Note: the PDK is modified. The flow below ran on IHP SG13G2 with a modified .lib file, in which the cells' delays, pin capacitances and power were randomly rescaled. The results are therefore not those of the original IHP SG13G2. The other PDK files (.lef, .gds, wire RC) are unchanged.

===== config.mk =====
export PLATFORM = ihp-sg13g2
export DESIGN_NAME = dmem_arbiter
export DESIGN_NICKNAME = d
export VERILOG_FILES = /design/src/rtl/dmem_arb_pkg.sv /design/src/rtl/arb2_select.sv /design/src/rtl/dmem_arbiter.sv
export SDC_FILE = /design/constraint.sdc
export NUM_CORES = 1
export LEC_CHECK = 0
export BUFFER_PORTS_ARGS = -buffer_cell sg13g2_buf_2
export CORE_ASPECT_RATIO = 0.9
export CORE_UTILIZATION = 45
export DETAILED_ROUTE_END_ITERATION = 10
export LIB_FILES = /design/modified/sg13g2_stdcell_typ_1p20V_25C.lib
export PLACE_DENSITY = 0.86
export SLEW_MARGIN = 30
export SYNTH_ARGS = -nofsm -noshare
export SYNTH_HDL_FRONTEND = slang
export SYNTH_SLANG_ARGS = --single-unit

===== constraint.sdc =====
create_clock -name clock -period 1.7 [get_ports clock]
set_input_delay 0 -clock clock [delete_from_list [all_inputs] [get_ports clock]]
set_output_delay 0 -clock clock [all_outputs]
set_load 0.02 [all_outputs]

===== src/rtl/dmem_arb_pkg.sv =====
// Shared types and constants for the data-memory arbiter and its winner-select block.
// Also holds the small helpers used to pick the winning port's request fields.
package dmem_arb_pkg;

  typedef enum logic {
    IDLE    = 1'b0,
    RD_WAIT = 1'b1
  } arb_state_e;

  localparam logic P_CPU = 1'b0;
  localparam logic P_AUX = 1'b1;

  localparam int PRIO_RR    = 0;
  localparam int PRIO_FIXED = 1;

  // Port index of a one-hot grant vector; bit 1 set means the aux port won.
  function automatic logic port_of(input logic [1:0] onehot);
    return onehot[1];
  endfunction

endpackage


===== src/rtl/arb2_select.sv =====
// Two-way winner select producing a one-hot grant from two requests.
// Round-robin favours the port that did not win last; fixed priority favours port 0 unless starve is set.
module arb2_select
  import dmem_arb_pkg::*;
(
  input  logic       req0,
  input  logic       req1,
  input  logic       last,
  input  logic       prio_mode,
  input  logic       starve,
  output logic [1:0] gnt
);

  always_comb begin
    gnt = 2'b00;
    if (req0 && req1) begin
      if (prio_mode)
        gnt = starve ? 2'b10 : 2'b01;
      else
        gnt = (last == P_CPU) ? 2'b10 : 2'b01;
    end else begin
      gnt = {req1, req0};
    end
  end

endmodule


===== src/rtl/dmem_arbiter.sv =====
// Shares the single data-memory port between the core (port 0) and an auxiliary master (port 1).
// Grants are combinational; read completion is tracked with a down-counter so a new access can overlap rvalid.
module dmem_arbiter
  import dmem_arb_pkg::*;
#(
  parameter int AW        = 32,
  parameter int DW        = 32,
  parameter int RD_LAT    = 1,
  parameter int PRIO_MODE = 0,
  parameter int MAX_WAIT  = 8
) (
  input  logic          clock,
  input  logic          reset,
  input  logic          req0,
  input  logic          req1,
  input  logic          we0,
  input  logic          we1,
  input  logic [AW-1:0] addr0,
  input  logic [AW-1:0] addr1,
  input  logic [DW-1:0] wdata0,
  input  logic [DW-1:0] wdata1,
  input  logic [2:0]    memop0,
  input  logic [2:0]    memop1,
  output logic          gnt0,
  output logic          gnt1,
  output logic          rvalid0,
  output logic          rvalid1,
  output logic [DW-1:0] rdata,
  output logic [AW-1:0] mem_addr,
  output logic [DW-1:0] mem_datain,
  output logic [2:0]    mem_memop,
  output logic          mem_we,
  output logic          mem_re,
  input  logic [DW-1:0] mem_dataout,
  output logic          busy
);

  localparam logic [2:0] RD_LAT_C   = 3'(RD_LAT);
  localparam logic [7:0] MAX_WAIT_C = 8'(MAX_WAIT);
  localparam logic       FIXED_C    = (PRIO_MODE == PRIO_FIXED);

  arb_state_e    state;
  logic [2:0]    rcnt;
  logic          rport;
  logic          last;
  logic [7:0]    wcnt;

  logic [AW-1:0] addr_p1;
  logic [DW-1:0] wdata_p1;
  logic [2:0]    memop_p1;

  logic          issue_ok;
  logic          cmpl;
  logic          starve;
  logic [1:0]    sel;
  logic          issue;
  logic          win;
  logic          win_we;
  logic [AW-1:0] win_addr;
  logic [DW-1:0] win_wdata;
  logic [2:0]    win_memop;

  // The completion cycle of a read is also an issue slot, so reads can stream back to back.
  assign cmpl     = !reset && (state == RD_WAIT) && (rcnt == 3'd1);
  assign issue_ok = !reset && ((state == IDLE) || (rcnt == 3'd1));
  assign starve   = (wcnt == MAX_WAIT_C);

  arb2_select u_sel (
    .req0      (req0),
    .req1      (req1),
    .last      (last),
    .prio_mode (FIXED_C),
    .starve    (starve),
    .gnt       (sel)
  );

  assign gnt0      = issue_ok && sel[0];
  assign gnt1      = issue_ok && sel[1];
  assign issue     = gnt0 || gnt1;
  assign win       = port_of({gnt1, gnt0});
  assign win_we    = win ? we1 : we0;
  assign win_addr  = win ? addr1 : addr0;
  assign win_wdata = win ? wdata1 : wdata0;
  assign win_memop = win ? memop1 : memop0;

  assign mem_we     = issue && win_we;
  assign mem_re     = issue && !win_we;
  assign mem_addr   = issue ? win_addr : addr_p1;
  assign mem_datain = issue ? win_wdata : wdata_p1;
  assign mem_memop  = issue ? win_memop : memop_p1;

  assign rvalid0 = cmpl && (rport == P_CPU);
  assign rvalid1 = cmpl && (rport == P_AUX);
  assign rdata   = mem_dataout;
  assign busy    = !reset && (state == RD_WAIT);

  // Stage p1: hold the last issued request fields on the memory bus between grants.
  always_ff @(posedge clock) begin
    if (issue) begin
      addr_p1  <= win_addr;
      wdata_p1 <= win_wdata;
      memop_p1 <= win_memop;
    end
  end

  always_ff @(posedge clock) begin
    if (reset) begin
      state <= IDLE;
      rcnt  <= 3'd0;
      rport <= P_CPU;
      last  <= P_AUX;
      wcnt  <= 8'd0;
    end else begin
      if (issue)
        last <= win;

      if (issue && !win_we) begin
        state <= RD_WAIT;
        rcnt  <= RD_LAT_C;
        rport <= win;
      end else if (state == RD_WAIT) begin
        if (rcnt == 3'd1) begin
          state <= IDLE;
          rcnt  <= 3'd0;
        end else begin
          rcnt <= rcnt - 3'd1;
        end
      end

      // Starvation guard only matters under fixed priority; it stays at zero in round-robin.
      if (FIXED_C) begin
        if (!req1 || gnt1)
          wcnt <= 8'd0;
        else if (issue_ok && (wcnt != MAX_WAIT_C))
          wcnt <= wcnt + 8'd1;
      end
    end
  end

endmodule


===== ihp-sg13g2_excerpts/config.mk =====
# From ihp-sg13g2/config.mk (excerpt)
# The design's config.mk overrides what is set with ?=.
export DONT_USE_CELLS += \
sg13g2_lgcp_1 \
sg13g2_sighold \
sg13g2_slgcp_1 \
sg13g2_dfrbp_2
export IO_PLACER_V ?= Metal2
export IO_PLACER_H ?= Metal3
export MIN_ROUTING_LAYER    ?= Metal2
export MAX_ROUTING_LAYER    ?= Metal5

===== ihp-sg13g2_excerpts/tech.lef =====
# From ihp-sg13g2/lef/sg13g2_tech.lef (excerpt)
LAYER Metal2
  TYPE ROUTING ;
  DIRECTION VERTICAL ;
  PITCH 0.48 ;
  WIDTH 0.20 ;
END Metal2
LAYER Metal3
  TYPE ROUTING ;
  DIRECTION HORIZONTAL ;
  PITCH 0.42 ;
  WIDTH 0.20 ;
END Metal3
LAYER Metal4
  TYPE ROUTING ;
  DIRECTION VERTICAL ;
  PITCH 0.48 ;
  WIDTH 0.20 ;
END Metal4
LAYER Metal5
  TYPE ROUTING ;
  DIRECTION HORIZONTAL ;
  PITCH 0.42 ;
  WIDTH 0.20 ;
END Metal5
# From ihp-sg13g2/lef/sg13g2_stdcell.lef (excerpt)
SITE CoreSite
  CLASS CORE ;
  SIZE 0.48 BY 3.78 ;
END CoreSite

===== ihp-sg13g2_excerpts/setRC.tcl =====
# From ihp-sg13g2/setRC.tcl (excerpt)
# kohm/um and pF/um, for estimates until the routed wires are extracted.
set_layer_rc -layer Metal2 -resistance 2.53519E-03 -capacitance 1.69121E-04
set_layer_rc -layer Metal3 -resistance 1.54329E-03 -capacitance 1.82832E-04
set_layer_rc -layer Metal4 -resistance 6.31424E-04 -capacitance 1.66454E-04
set_layer_rc -layer Metal5 -resistance 6.84051E-04 -capacitance 8.57431E-05
set_wire_rc -signal -resistance 2.07259E-03 -capacitance 1.73072E-04
set_wire_rc -clock -resistance 2.48603E-03 -capacitance 1.44812E-04

===== ihp-sg13g2_excerpts/modified/cells.lib =====
/* modified .lib: these are not the original PDK's values */
/* Excerpt of the modified library that the flow read. It holds, for a selection of cell families,
   the type with the most instances after synthesis (run 1). Some cells of the worst setup path
   after synthesis (run 1) are included. Delay tables are given for some arcs of that path, cut to
   the rows and columns near its slews and loads. Where several tables fit an arc's edges, the
   slowest sets its delay; tables that set no delay on this path are left out. The other tables are
   samples, cut to their first index points. Everything else is left out. */
/* /design/modified/sg13g2_stdcell_typ_1p20V_25C.lib (modified) */
library (sg13g2_stdcell_typ_1p20V_25C) {
  delay_model : table_lookup;
  capacitive_load_unit (1,pf);
  leakage_power_unit : "1pW";
  time_unit : "1ns";
  voltage_unit : "1V";
  nom_voltage : 1.2;
  power_lut_template (POWER_7x7ds1) {
    variable_1 : input_transition_time;
    variable_2 : total_output_net_capacitance;
  }
  lu_table_template (TIMING_DELAY_7x7ds1) {
    variable_1 : input_net_transition;
    variable_2 : total_output_net_capacitance;
  }
  power_lut_template (passive_POWER_7x1ds1) {
    variable_1 : input_transition_time;
  }
  cell (sg13g2_a21o_1) {
    area : 12.7008;
    pin (X) {
      direction : "output";
      function : "((A1*A2)+B1)";
      timing () {
        related_pin : "A2";
        timing_sense : positive_unate;
        timing_type : combinational;
        when : "!B1";
        cell_rise (TIMING_DELAY_7x7ds1) {
          index_1 ("0.0186, 0.0966, 0.174");
          index_2 ("0.001, 0.0234, 0.039");
          values ( \
            "0.0796094, 0.145961, 0.187232", \
            "0.110836, 0.177587, 0.218855", \
            "0.133641, 0.20142, 0.242757" \
          );
        }
      }
    }
    pin (A1) {
      direction : "input";
      capacitance : 0.00301651;
    }
    pin (A2) {
      direction : "input";
      capacitance : 0.00311615;
    }
    pin (B1) {
      direction : "input";
      capacitance : 0.00292111;
    }
  }
  cell (sg13g2_a22oi_1) {
    area : 10.8486;
    cell_leakage_power : 87.485;
    pin (Y) {
      direction : "output";
      function : "!((A1*A2)+(B1*B2))";
      internal_power () {
        related_pin : "B2";
        rise_power (POWER_7x7ds1) {
          index_1 ("0.0186, 0.0966, 0.174");
          index_2 ("0.001, 0.0234, 0.039");
          values ( \
            "0.00247893, 0.00271301, 0.00270171", \
            "0.00222526, 0.0024964, 0.00255428", \
            "0.00227546, 0.00247781, 0.00246963" \
          );
        }
      }
    }
    pin (A1) {
      direction : "input";
      capacitance : 0.00344501;
    }
    pin (A2) {
      direction : "input";
      capacitance : 0.00343622;
    }
    pin (B1) {
      direction : "input";
      capacitance : 0.00337204;
    }
    pin (B2) {
      direction : "input";
      capacitance : 0.00334708;
    }
  }
  cell (sg13g2_and3_1) {
    area : 12.7008;
    cell_leakage_power : 65.9979;
    pin (X) {
      direction : "output";
      function : "(A*B*C)";
      timing () {
        related_pin : "A";
        timing_sense : positive_unate;
        timing_type : combinational;
        cell_rise (TIMING_DELAY_7x7ds1) {
          index_1 ("0.0186, 0.0966, 0.174");
          index_2 ("0.001, 0.0234");
          values ( \
            "0.0863044, 0.158888", \
            "0.116832, 0.189905", \
            "0.139055, 0.213602" \
          );
        }
      }
    }
    pin (A) {
      direction : "input";
      capacitance : 0.00273858;
    }
    pin (B) {
      direction : "input";
      capacitance : 0.00271556;
    }
    pin (C) {
      direction : "input";
      capacitance : 0.00272428;
    }
  }
  cell (sg13g2_buf_1) {
    area : 7.2576;
    cell_leakage_power : 51.849;
    pin (X) {
      direction : "output";
      function : "A";
    }
    pin (A) {
      direction : "input";
      capacitance : 0.00296504;
    }
  }
  cell (sg13g2_buf_8) {
    area : 23.5872;
    pin (X) {
      direction : "output";
      function : "A";
      timing () {
        related_pin : "A";
        timing_sense : positive_unate;
        timing_type : combinational;
        cell_rise (TIMING_DELAY_7x7ds1) {
          index_1 ("0.0186, 0.0966");
          index_2 ("0.001, 0.1872");
          values ( \
            "0.0854817, 0.196928", \
            "0.143328, 0.256573" \
          );
        }
      }
    }
    pin (A) {
      direction : "input";
      capacitance : 0.0112212;
    }
  }
  cell (sg13g2_dfrbpq_1) {
    area : 48.9888;
    cell_leakage_power : 393.097;
    pin (Q) {
      direction : "output";
      function : "IQ";
      timing () {
        related_pin : "CLK";
        timing_sense : non_unate;
        timing_type : rising_edge;
        cell_rise (TIMING_DELAY_7x7ds1) {
          index_1 ("0.0186, 0.0966, 0.174");
          index_2 ("0.001, 0.0234");
          values ( \
            "0.173506, 0.245927", \
            "0.21521, 0.288269", \
            "0.243703, 0.316628" \
          );
        }
      }
    }
    pin (CLK) {
      direction : "input";
      capacitance : 0.00329592;
      internal_power () {
        rise_power (passive_POWER_7x1ds1) {
          index_1 ("0.0186, 0.0966");
          values ( \
            "0.0154655, 0.0149247" \
          );
        }
      }
    }
    pin (D) {
      direction : "input";
      capacitance : 0.00168935;
    }
    pin (RESET_B) {
      direction : "input";
      capacitance : 0.00605313;
    }
    ff (IQ,IQN) {
      clear : "RESET_B'";
      clocked_on : "CLK";
      next_state : "D";
    }
  }
  cell (sg13g2_inv_1) {
    area : 5.4432;
    cell_leakage_power : 35.2818;
    pin (Y) {
      direction : "output";
      function : "!(A)";
      timing () {
        related_pin : "A";
        timing_sense : negative_unate;
        timing_type : combinational;
        cell_rise (TIMING_DELAY_7x7ds1) {
          index_1 ("0.0186, 0.0966");
          index_2 ("0.001, 0.0234");
          values ( \
            "0.0166574, 0.0687665", \
            "0.0322651, 0.103177" \
          );
        }
      }
    }
    pin (A) {
      direction : "input";
      capacitance : 0.00278143;
    }
  }
  cell (sg13g2_nand3b_1) {
    area : 12.7008;
    cell_leakage_power : 104.929;
    pin (Y) {
      direction : "output";
      function : "!(!A_N*B*C)";
      timing () {
        related_pin : "A_N";
        timing_sense : positive_unate;
        timing_type : combinational;
        cell_rise (TIMING_DELAY_7x7ds1) {
          index_1 ("0.0186, 0.0966, 0.174");
          index_2 ("0.001, 0.0234");
          values ( \
            "0.0527116, 0.11472", \
            "0.0848131, 0.147429", \
            "0.1052, 0.16824" \
          );
        }
      }
      internal_power () {
        related_pin : "C";
        rise_power (POWER_7x7ds1) {
          index_1 ("0.0186, 0.0966, 0.174");
          index_2 ("0.001, 0.0234, 0.039");
          values ( \
            "0.00382835, 0.00385499, 0.0037992", \
            "0.00350832, 0.00369243, 0.00366567", \
            "0.00361127, 0.00360008, 0.0036493" \
          );
        }
      }
    }
    pin (A_N) {
      direction : "input";
      capacitance : 0.00188918;
    }
    pin (B) {
      direction : "input";
      capacitance : 0.00252713;
    }
    pin (C) {
      direction : "input";
      capacitance : 0.00254136;
    }
  }
  cell (sg13g2_nor2_1) {
    area : 7.2576;
    cell_leakage_power : 51.4126;
    pin (Y) {
      direction : "output";
      function : "!(A+B)";
    }
    pin (A) {
      direction : "input";
      capacitance : 0.00367922;
    }
    pin (B) {
      direction : "input";
      capacitance : 0.00353206;
    }
  }
  cell (sg13g2_nor2b_2) {
    area : 12.7008;
    pin (Y) {
      direction : "output";
      function : "!(A+!B_N)";
      timing () {
        related_pin : "B_N";
        timing_sense : positive_unate;
        timing_type : combinational;
        cell_rise (TIMING_DELAY_7x7ds1) {
          index_1 ("0.0966, 0.174");
          index_2 ("0.001, 0.0468");
          values ( \
            "0.134072, 0.289946", \
            "0.163105, 0.319891" \
          );
        }
      }
    }
    pin (A) {
      direction : "input";
      capacitance : 0.0068627;
    }
    pin (B_N) {
      direction : "input";
      capacitance : 0.00324337;
    }
  }
  cell (sg13g2_o21ai_1) {
    area : 9.072;
    cell_leakage_power : 67.1192;
    pin (Y) {
      direction : "output";
      function : "!((A1+A2)*B1)";
      timing () {
        related_pin : "B1";
        timing_sense : negative_unate;
        timing_type : combinational;
        when : "(!A1 * A2)";
        cell_fall (TIMING_DELAY_7x7ds1) {
          index_1 ("0.0186, 0.0966, 0.174");
          index_2 ("0.001, 0.0234");
          values ( \
            "0.0341964, 0.140472", \
            "0.0574769, 0.184694", \
            "0.0698393, 0.222497" \
          );
        }
      }
    }
    pin (A1) {
      direction : "input";
      capacitance : 0.00310183;
    }
    pin (A2) {
      direction : "input";
      capacitance : 0.00307335;
    }
    pin (B1) {
      direction : "input";
      capacitance : 0.00295286;
    }
  }
  cell (sg13g2_tiehi) {
    area : 7.2576;
    cell_leakage_power : 48.7755;
    pin (L_HI) {
      direction : "output";
      function : "1";
    }
  }
  cell (sg13g2_xnor2_1) {
    area : 14.5152;
    cell_leakage_power : 97.3835;
    pin (Y) {
      direction : "output";
      function : "!(A^B)";
      timing () {
        related_pin : "A";
        timing_sense : non_unate;
        timing_type : combinational;
        cell_rise (TIMING_DELAY_7x7ds1) {
          index_1 ("0.0186, 0.0966");
          index_2 ("0.001, 0.0234, 0.039");
          values ( \
            "0.0777864, 0.266573, 0.395176", \
            "0.117171, 0.312574, 0.441697" \
          );
        }
      }
    }
    pin (A) {
      direction : "input";
      capacitance : 0.00511583;
    }
    pin (B) {
      direction : "input";
      capacitance : 0.00463036;
    }
  }
}

Results with the modified .lib:
## Cells and area after synthesis (run 1), for the excerpt's cell types

Instances and area:

| cell type | number | area (um^2) |
|---|---|---|
| dfrbpq_1 | 73 | 3,576.2 |
| o21ai_1 | 72 | 653.2 |
| inv_1 | 70 | 381.0 |
| nand3b_1 | 68 | 863.7 |
| a22oi_1 | 68 | 737.7 |
| buf_1 | 46 | 333.8 |
| nor2_1 | 8 | 58.1 |
| a21o_1 | 3 | 38.1 |
| xnor2_1 | 2 | 29.0 |
| buf_8 | 1 | 23.6 |
| and3_1 | 1 | 12.7 |
| nor2b_2 | 1 | 12.7 |
| tiehi | 1 | 7.3 |
| types not in the excerpt (12) | 47 | 664.1 |
| total | 461 | 7,391.1 |

## Slew, load and delay along the worst setup path after synthesis (run 1)

Ideal clock, no wire load.

- Path kind: flip-flop to flip-flop
- Clock arrival at the launching flip-flop: 0.0000 ns

Arc by arc:

| cell type | timing arc | edges | input slew (ns) | load (pF) | cell delay (ns) | output arrival (ns) |
|---|---|---|---|---|---|---|
| dfrbpq_1 | CLK->Q | rise->rise | 0.0000 | 0.0230 | 0.2346 | 0.2346 |
| nor2b_2 | B_N->Y | rise->rise | 0.1129 | 0.0066 | 0.1593 | 0.3939 |
| a21o_1 | A2->X | rise->rise | 0.0547 | 0.0114 | 0.1250 | 0.5189 |
| buf_8 | A->X | rise->rise | 0.0578 | 0.0171 | 0.1242 | 0.6431 |
| o21ai_1 | B1->Y | rise->fall | 0.0366 | 0.0046 | 0.0577 | 0.7008 |
| buf_4 | A->X | fall->fall | 0.0511 | 0.0321 | 0.1526 | 0.8533 |
| buf_16 | A->X | fall->fall | 0.0610 | 0.0892 | 0.1517 | 1.0050 |
| buf_16 | A->X | fall->fall | 0.0516 | 0.0338 | 0.1295 | 1.1345 |
| a22oi_1 | A2->Y | fall->rise | 0.0358 | 0.0217 | 0.1781 | 1.3126 |

- Arrival time: 1.3126 ns
- Data required time: 1.5040 ns
- Setup slack: 0.1914 ns

Results with the modified .lib:
==> results of run 1 <==
[worst max-delay path, cell delays in order (launching register included)]
cell and delay, ps:
dfrbpq_2 250, nor2_2 110, a21o_2 140, o21ai_1 210, buf_8 290, buf_8 170, a22oi_1 160, buf_2 250
[metal layers]
metal,global-route usage (%),wire length (um),vias to the layer above,share of wire (%)
Metal1,-,-,2560,-
Metal2,42.2,15700,2918,46
Metal3,19.5,12700,716,37
Metal4,3.82,5840,13,17
Metal5,0,53,-,0.15
[what timing repair did]
| action | 4_1_cts | 5_1_grt |
|---|---|---|
| hold endpoints to repair | 70 | 4 |
| hold buffers | 134 | 4 |
| setup buffers | 44 | 32 |
| pin swaps | 38 | 39 |
| setup endpoints to repair | 78 | 78 |
| resized for setup | 66 | 36 |
[power by group]
| part | switching, mW | internal, mW | total [mW] |
|---|---|---|---|
| Sequential | 0.0962 | 3.83 | 3.93 |
| Clock | 0.595 | 0.720 | 1.31 |
| Combinational | 1.14 | 0.889 | 2.03 |
| Total | 1.83 | 5.44 | 7.27 |
[layout by cell type, fill, tap and decap left out, drive strengths merged]
cell,n
inv,70
a21o,3
and3,1
nor2b,4
a22oi,68
nor2,9
a21oi,7
nand2,3
nand2b,3
and2,1
nand3b,68
nand3,5
dlygate4sd3,138
tiehi,73
xnor2,2
dfrbpq,73
o21ai,72
buf,371
[final cells by class]
class / instances / share of cell area, %
Clock buffer: 24 / 3.36
Inverter: 70 / 2.82
Multi-Input combinational cell: 246 / 19.6
Sequential cell: 73 / 26.4
Tie cell: 73 / 3.91
Timing Repair Buffer: 485 / 43.9
[kinds of logic (layout without fill, tap and decap cells)]
group | count (synthesis) | in the layout | synth area share (%)
compound gates | 150 | 150 | 20.2
buf+inv | 141 | 579 | 16.1
simple gates | 94 | 94 | 14.9
flops | 73 | 73 | 48.4
xor+xnor | 2 | 2 | 0.393
other cells | 1 | 73 | 0.0982
[metrics by stage]
stage / power, mW / util, % / TNS [ps] / worst slack, ps
2_1_floorplan: 4.79 / - / 0 / 191
3_3_place_gp: 5.23 / 61.2 / 0 / 12.5
3_5_place_dp: 5.29 / 61.3 / -2720 / -195
4_1_cts: 6.92 / 83.0 / -19080 / -329
5_1_grt: 7.47 / 86.1 / -37840 / -608
6_report: 7.27 / 86.1 / -29700 / -512
[state kept, by name, indices dropped and copies added, names as in the netlist]
name      count
rport         1
addr_p1      32
wdata_p1     32
rcnt          3
memop_p1      3
last          1
state         1
[path summary, 6_finish.rpt]
path	from	to	slack, ps	cells past startpoint
worst max-delay path	rcnt[2]$_SDFFE_PP0P_	mem_addr[24]	-510	7
worst max register to register	rcnt[2]$_SDFFE_PP0P_	addr_p1[29]$_DFF_P_	-420	11
worst min register to register	wdata_p1[28]$_DFF_P_	wdata_p1[28]$_DFF_P_	340	2
worst min-delay path	reset	rcnt[0]$_SDFFE_PP0P_	-70	5
==> key figures, run 1 <==
Finish
  – FF+latch area: approximately 3600 um^2
  – Finished Cell Area: between 10000 and 15000 um^2
  – Share of cells above drive strength 1: between 30% and 40%
  – Area of the multi-input gates: between 2000 and 3000 um^2
  – Filler cells: 419
  – Cell Count, Final, Fillers Out: a little under 1k
  – Area Overhead vs Synth: 83.5%
  – # nets final: 1138
  – Ant diodes: 0

Status
  – Failing checks: hold timing, fanout limit, setup timing
  – Status: finished with violations

Routing
  – Residual DRC count: 0
  – DR iter-0 viols: 681
  – Routed wire length per instance: approximately 35 um
  – Drt pass-1 iters: 5
  – Antenna Nets Post-Route: 0
  – Vias: around 6.2k
  – Final wirelength: 34.2 mm
  – Via/cell ratio: around 6.4

Run
  – Max Cap Viol: 0

Placement
  – Area after DPL: 9650 um^2
  – Placer Congestion: 0.584
  – Placed insts: between 700 and 800
  – Final HPWL DP: about 17 mm
  – IO buf count: roughly 210

Synth
  – Ys Warns: 1
  – Post-Synthesis Cells: ~460
  – Library cells used by synthesis: 25
  – Seq/Total Area, Yosys: between 40% and 50%
  – Top_reg_cell synth: dfrbpq_1
  – #FFs+latches synth: 73
  – Leading area contributor after synthesis: dfrbpq_1
  – Post-synth top cells: dfrbpq_1, o21ai_1, inv_1
  – Syn avg cell area: approximately 16 um^2
  – Synth area leaders: dfrbpq_1, nand3b_1, a22oi_1, o21ai_1, inv_1
  – Post-synth top area share: about half
  – Most numerous cell in the Yosys netlist: dfrbpq_1
  – Mapped cell area: 7390 um^2

Pwr
  – VDD IR-drop max: around 12 mV
  – Power per cell area: 536 nW/um^2
  – Leak Pwr: 201 nW

Clock network
  – Later-pin clock latency in the skew report: about 630 ps
  – CTS tree: built
  – Max Root-Sink Buffers: 2
  – Total CTS buffers: 17
  – H-tree depth: 4
  – Clock sinks: 73
  – Root Buffer: buf_4
  – Reg clk slew, reported paths: ~70 ps

Timing
  – Slew @ Worst Pin: roughly 420 ps
  – Slew headroom: between 80% and 90%
  – Final min period: roughly 2200 ps
  – Fin. Hold Viols: 1
  – Final worst-path setup slack: -512 ps
  – Period utilization: 130%
  – RSZ-0062 raised after global routing: yes
  – Hold Worst Slack: -67.8 ps
  – Setup violators final: 81
  – Max Clock Freq: roughly 450 MHz
  – Clock Skew: 8.26 ps
  – Max-fanout violation count: 1
  – Slew Viols, Final: 0

Floorplan
  – Die Wd: roughly 170 um
  – Initial Util: ~47%
  – I/O pins: about 280
  – Die height: 157 um
  – Core Rows: 31
  – Die area: between 20000 and 30000 um^2
  – # Taps: 0
  – Core area: 15700 um^2

Setup path
  – CP Capture Type: output port
  – Critical Path AT: between 2000 and 2500 ps
  – Required @ worst endpoint: between 1500 and 2000 ps
  – Critical path class: flop to output port
  – Max FO, Critical Path: 7
  – CP Launch Type: flop

GRT
  – Initial antenna violation count: 0
  – First-pass GRT wire length: between 40 and 50 mm
  – GR Util All Layers: around 16%
  – Number of global-route vias before repair: 5624
  – Largest net degree at the start of global routing: 17
  – Grt ovf: 0

Worst hold path
  – Hold Path Class: primary input to flop
Power figures use the tool's default switching activity.
==> run 2, diff against run 1 <==
- MAX_ROUTING_LAYER: not set -> Metal4
- PLACE_DENSITY: 0.86 -> not set
- PLACE_DENSITY_LB_ADDON: not set -> 0.05
Results with the modified .lib:
==> key figures, run 2 (synthesis gave the netlist of run 1 again) <==
Status
  – Status: finished with violations
  – Failing checks: hold timing, fanout limit, setup timing

Finish
  – Area Overhead vs Synth: 77.9%
  – Top Registers: addr_p1 x32, wdata_p1 x32
  – Ant diodes: 0
  – Filler cells: approximately 570
  – Share of cells above drive strength 1: slightly above 30%
  – Post-layout util: approximately 84%
  – # nets final: 1107
  – Most common cell after layout, fill and taps aside: buf_2
  – Most frequent cells in the layout: buf_2, dlygate4sd3_1, tiehi
  – Cell Count, Final, Fillers Out: between 900 and 1k

Routing
  – Final wirelength: 25.1 mm
  – DR iter-0 viols: 408
  – Antenna Nets Post-Route: 0
  – Routed wire length per instance: 26.7 um
  – Vias: approximately 5k
  – Via/cell ratio: 5.47
  – Residual DRC count: 0
  – Metal3 Wirelength: just under 10 mm
  – Metal2 wire length: about 13 mm
  – Metal4 wire length: 1.92 mm
  – Drt pass-1 iters: 5

Clock network
  – Max Root-Sink Buffers: 2
  – Clock sinks: 73
  – Total CTS buffers: 17
  – Reg clk slew, reported paths: roughly 60 ps
  – Root Buffer: buf_4
  – Later-pin clock latency in the skew report: 610 ps
  – H-tree depth: 4
  – CTS tree: built

Timing
  – Max-fanout violation count: 1
  – RSZ-0062 raised after global routing: yes
  – Final min period: 2070 ps
  – Slew Viols, Final: 0
  – Hold Worst Slack: -63.3 ps
  – Setup violators final: 70
  – Period utilization: 122%
  – Slew headroom: 85.9%
  – Final worst-path setup slack: -371 ps
  – Clock Skew: around 3 ps
  – Slew @ Worst Pin: ~350 ps
  – Fin. Hold Viols: 3
  – Max Clock Freq: 483 MHz

GRT
  – Initial antenna violation count: 0
  – Number of global-route vias before repair: between 5k and 6k
  – Largest net degree at the start of global routing: 17
  – Grt ovf: 0
  – GR Util All Layers: between 10% and 20%
  – First-pass GRT wire length: approximately 37 mm

Placement
  – IO buf count: 213
  – Pre-CTS setup slack: between 70 and 80 ps
  – Placed insts: approximately 730
  – Final HPWL DP: around 16 mm
  – Placer Congestion: between 0.7 and 0.8

Pwr
  – Power per cell area: roughly 530 nW/um^2
  – VDD IR-drop max: 6.88 mV
  – Leak Pwr: around 200 nW

Floorplan
  – Die Wd: 170 um
  – # Taps: 0
  – Core Rows: 31
  – Die height: between 150 and 200 um
  – Die area: about 27000 um^2
  – Core area: between 15000 and 20000 um^2
  – I/O pins: around 280
  – Initial Util: 46.9%

Setup path
  – Critical path class: flop to output port
  – Required @ worst endpoint: 1700 ps
  – CP Capture Type: output port
  – CP Launch Type: flop
  – Max FO, Critical Path: 8
  – Critical Path AT: between 2000 and 2500 ps

Run
  – Max Cap Viol: 0

Worst hold path
  – Hold Path Class: primary input to flop
run 2: changes by cell type in the layout (fill, tap and decap cells not counted), moves of 2 or more:
cell           change
a21oi_1            +2
a21oi_2            -2
buf_1             -27
buf_16             -4
buf_4              -2
buf_8              -2
dlygate4sd3_1      +4
nor2_1             +4
nor2_2             -4
run 2: stage by stage:
stage | hold slack (ps) | power (mW) | TNS (ps) | cell area, um^2
final | -63.3 | 6.94 | -22220 | 13200
after CTS | -104 | 6.87 | -22290 | 12900
after global routing | -65.6 | 7.19 | -31090 | 13200
after floorplan | 56.1 | 4.79 | 0 | 7920
after detailed placement | 0.0799 | 5.29 | 0 | 9690
after global placement | 0.0799 | 5.26 | 0 | 9690
run 2: path summary, 6_finish.rpt:
path                              from                   end  slack (ps)  cells after the start
hold reg to reg    addr_p1[16]$_DFF_P_   addr_p1[16]$_DFF_P_         340                      2
hold / removal                   reset  rcnt[0]$_SDFFE_PP0P_         -60                      5
setup / recovery  rcnt[0]$_SDFFE_PP0P_          mem_addr[21]        -370                      7
setup reg to reg  rcnt[0]$_SDFFE_PP0P_   wdata_p1[8]$_DFF_P_        -240                     11
run 2: what timing repair did:
action	in CTS	in global routing
setup endpoints to repair	71	73
endpoints found under the hold margin	71	6
gates resized for setup	47	13
hold buffers	138	4
setup buffers	33	15
pin swaps	34	14
run 2: layout make-up:
type	count	area [um^2]	share of cell area [%]
Multi-Input combinational cell	246	2630	20.0
Timing Repair Buffer	454	5570	42.3
Tie cell	73	530	4.03
Inverter	70	381	2.90
Clock buffer	24	455	3.46
Sequential cell	73	3580	27.2
run 2: routing by layer:
metal   GRT usage [%]  share of wire [%]  up-vias
Metal1              -                  -     2494
Metal2           33.6                 54     2340
Metal3           17.0                 39      306
Metal4           1.35                7.7        0
Metal5              -                  0        -
run 2: power by group:
group	switching, mW	total [mW]	internal [mW]
clock network	0.539	1.26	0.718
logic	0.960	1.78	0.821
registers	0.0691	3.90	3.83
run 2: worst max-delay path: stages (launching register included):
cell,delay (ps)
dfrbpq_2,230
nor2b_2,140
a21o_2,150
buf_1,140
buf_2,230
buf_4,270
a22oi_1,110
buf_2,200
==> run 3, diff against run 2 <==
- CORE_UTILIZATION: 45 -> 46
- RECOVER_POWER: not set -> 100
- TNS_END_PERCENT: not set -> 100
Results with the modified .lib:
==> key figures, run 3 (synthesis gave the netlist of run 1 again) <==
Status
  – Status: finished with violations
  – Failing checks: hold timing, fanout limit, setup timing

Worst hold path
  – HP Start: reset
  – Hold Path Stages: 5
  – Hold Path Sink: memop_p1[1]$_DFF_P_
  – Hold Path Class: primary input to flop

Floorplan
  – Die area: approximately 26000 um^2
  – Initial Util: 47.5%
  – Core area: 15600 um^2
  – # Taps: 0
  – Die Wd: between 150 and 200 um
  – Core Rows: 31
  – Die height: between 150 and 200 um
  – I/O pins: approximately 280

Timing
  – Hold Worst Slack: -67.5 ps
  – Final min period: slightly above 2000 ps
  – Fin. Hold Viols: 2
  – Clock Skew: roughly 8.5 ps
  – Slew headroom: between 80% and 90%
  – Slew Viols, Final: 0
  – RSZ-0062 raised after global routing: yes
  – Slew @ Worst Pin: ~360 ps
  – Final worst-path setup slack: -378 ps
  – Max Clock Freq: just under 500 MHz
  – Max-fanout violation count: 1
  – Period utilization: 122%
  – Setup violators final: slightly below 70

Routing
  – DR iter-0 viols: 370
  – Routed wire length per instance: around 27 um
  – Residual DRC count: 0
  – Via/cell ratio: approximately 5.5
  – Antenna Nets Post-Route: 0
  – Metal2 wire length: ~13 mm
  – Metal4 wire length: roughly 2 mm
  – Final wirelength: roughly 26 mm
  – Metal3 Wirelength: a little over 10 mm
  – Drt pass-1 iters: 6
  – Vias: just over 5k
  – Top Layer Used: Metal4

Setup path
  – CP Capture Type: output port
  – CP Launch Type: flop
  – Critical path class: flop to output port
  – Reg2Reg Depth: 11
  – Reg-to-reg slack, setup: -250 ps
  – Worst r2r src: rcnt[0]$_SDFFE_PP0P_
  – Critical Path AT: 2080 ps
  – Worst flop-to-flop path endpoint: wdata_p1[4]$_DFF_P_
  – Max FO, Critical Path: 7
  – Required @ worst endpoint: 1700 ps

Placement
  – Area after DPL: between 9000 and 10000 um^2
  – Placer Congestion: roughly 0.71
  – Placed insts: between 700 and 800
  – IO buf count: around 210
  – Final HPWL DP: roughly 16 mm

Clock network
  – CTS tree: built
  – Clock sinks: 73
  – Reg clk slew, reported paths: 70 ps
  – Root Buffer: buf_4
  – Total CTS buffers: 17
  – Max Root-Sink Buffers: 2
  – Later-pin clock latency in the skew report: slightly above 600 ps
  – Hold-fix buffers, CTS: ~140
  – H-tree depth: 4

Finish
  – Share of cells above drive strength 1: around a third
  – Cell Count, Final, Fillers Out: 940
  – Ant diodes: 0
  – Area Overhead vs Synth: 79.1%
  – Most frequent cells in the layout: buf_2, dlygate4sd3_1, tiehi
  – Finished Cell Area: approximately 13000 um^2
  – Top Registers: addr_p1 x32, wdata_p1 x32
  – Most common cell after layout, fill and taps aside: buf_2
  – # nets final: 1107
  – Post-layout util: 85.0%

GRT
  – Grt ovf: 0
  – First-pass GRT wire length: about 38 mm
  – Initial antenna violation count: 0
  – Number of global-route vias before repair: roughly 5.1k
  – Largest net degree at the start of global routing: 17
  – GR Util All Layers: between 10% and 20%

Pwr
  – Tot Pwr: 6.94 mW
  – VDD IR-drop max: approximately 12 mV
  – Power per cell area: ~520 nW/um^2
  – Leak Pwr: approximately 190 nW

Run
  – Max Cap Viol: 0
-- run 3: worst max-delay path by stage --
stage / slack [ps] / from / end / cells past startpoint
final: -380 / rcnt[0]$_SDFFE_PP0P_ / mem_addr[12] / 7
after global routing: -510 / rcnt[0]$_SDFFE_PP0P_ / mem_addr[0] / 7
after CTS: -340 / rcnt[0]$_SDFFE_PP0P_ / mem_addr[12] / 7
after detailed placement: -200 / rcnt[1]$_SDFFE_PP0P_ / mem_datain[2] / 8
after global placement: 170 / last$_SDFFE_PP1P_ / mem_addr[30] / 8
after floorplan: 190 / rcnt[0]$_SDFFE_PP0P_ / wdata_p1[10]$_DFF_P_ / 8
-- run 3: timing repair --
action,4_1_cts,5_1_grt
pin swaps,11,10
endpoints found under the hold margin,72,2
endpoints found under the setup margin,109,76
resized for setup,49,32
setup buffers,18,11
-- run 3: power by group --
| group | total [mW] | internal, mW | switching [mW] |
|---|---|---|---|
| clock | 1.29 | 0.719 | 0.567 |
| sequential | 3.90 | 3.83 | 0.0664 |
| combinational | 1.75 | 0.815 | 0.939 |
| total | 6.94 | 5.36 | 1.57 |
-- run 3: area by class of cell --
type                       count  area, um^2
clock buffer                  24         455
timing repair buffer         454        5650
multi-input combinational    246        2640
tie                           73         530
sequential                    73        3580
fill                         533        2340
inverter                      70         386
-- run 3: per-stage QoR --
stage / setup TNS, ps / setup WS [ps]
5_1_grt: -32390 / -515
3_5_place_dp: -7490 / -199
6_report: -22340 / -378
2_1_floorplan: 0 / 191
3_3_place_gp: 0 / 172
4_1_cts: -21280 / -345
-- run 3: critical path: stages (launching register included) --
cell and delay, ps:
dfrbpq_1 220, nor2b_2 110, a21o_1 150, o21ai_1 130, buf_4 310, buf_4 220
a22oi_1 120, buf_2 200
-- run 3: per-layer routing --
layer   GRT usage (%)  vias up
Metal5              -        -
Metal4           1.06        0
Metal3           17.9      302
Metal2           36.0     2384
Metal1              -     2505
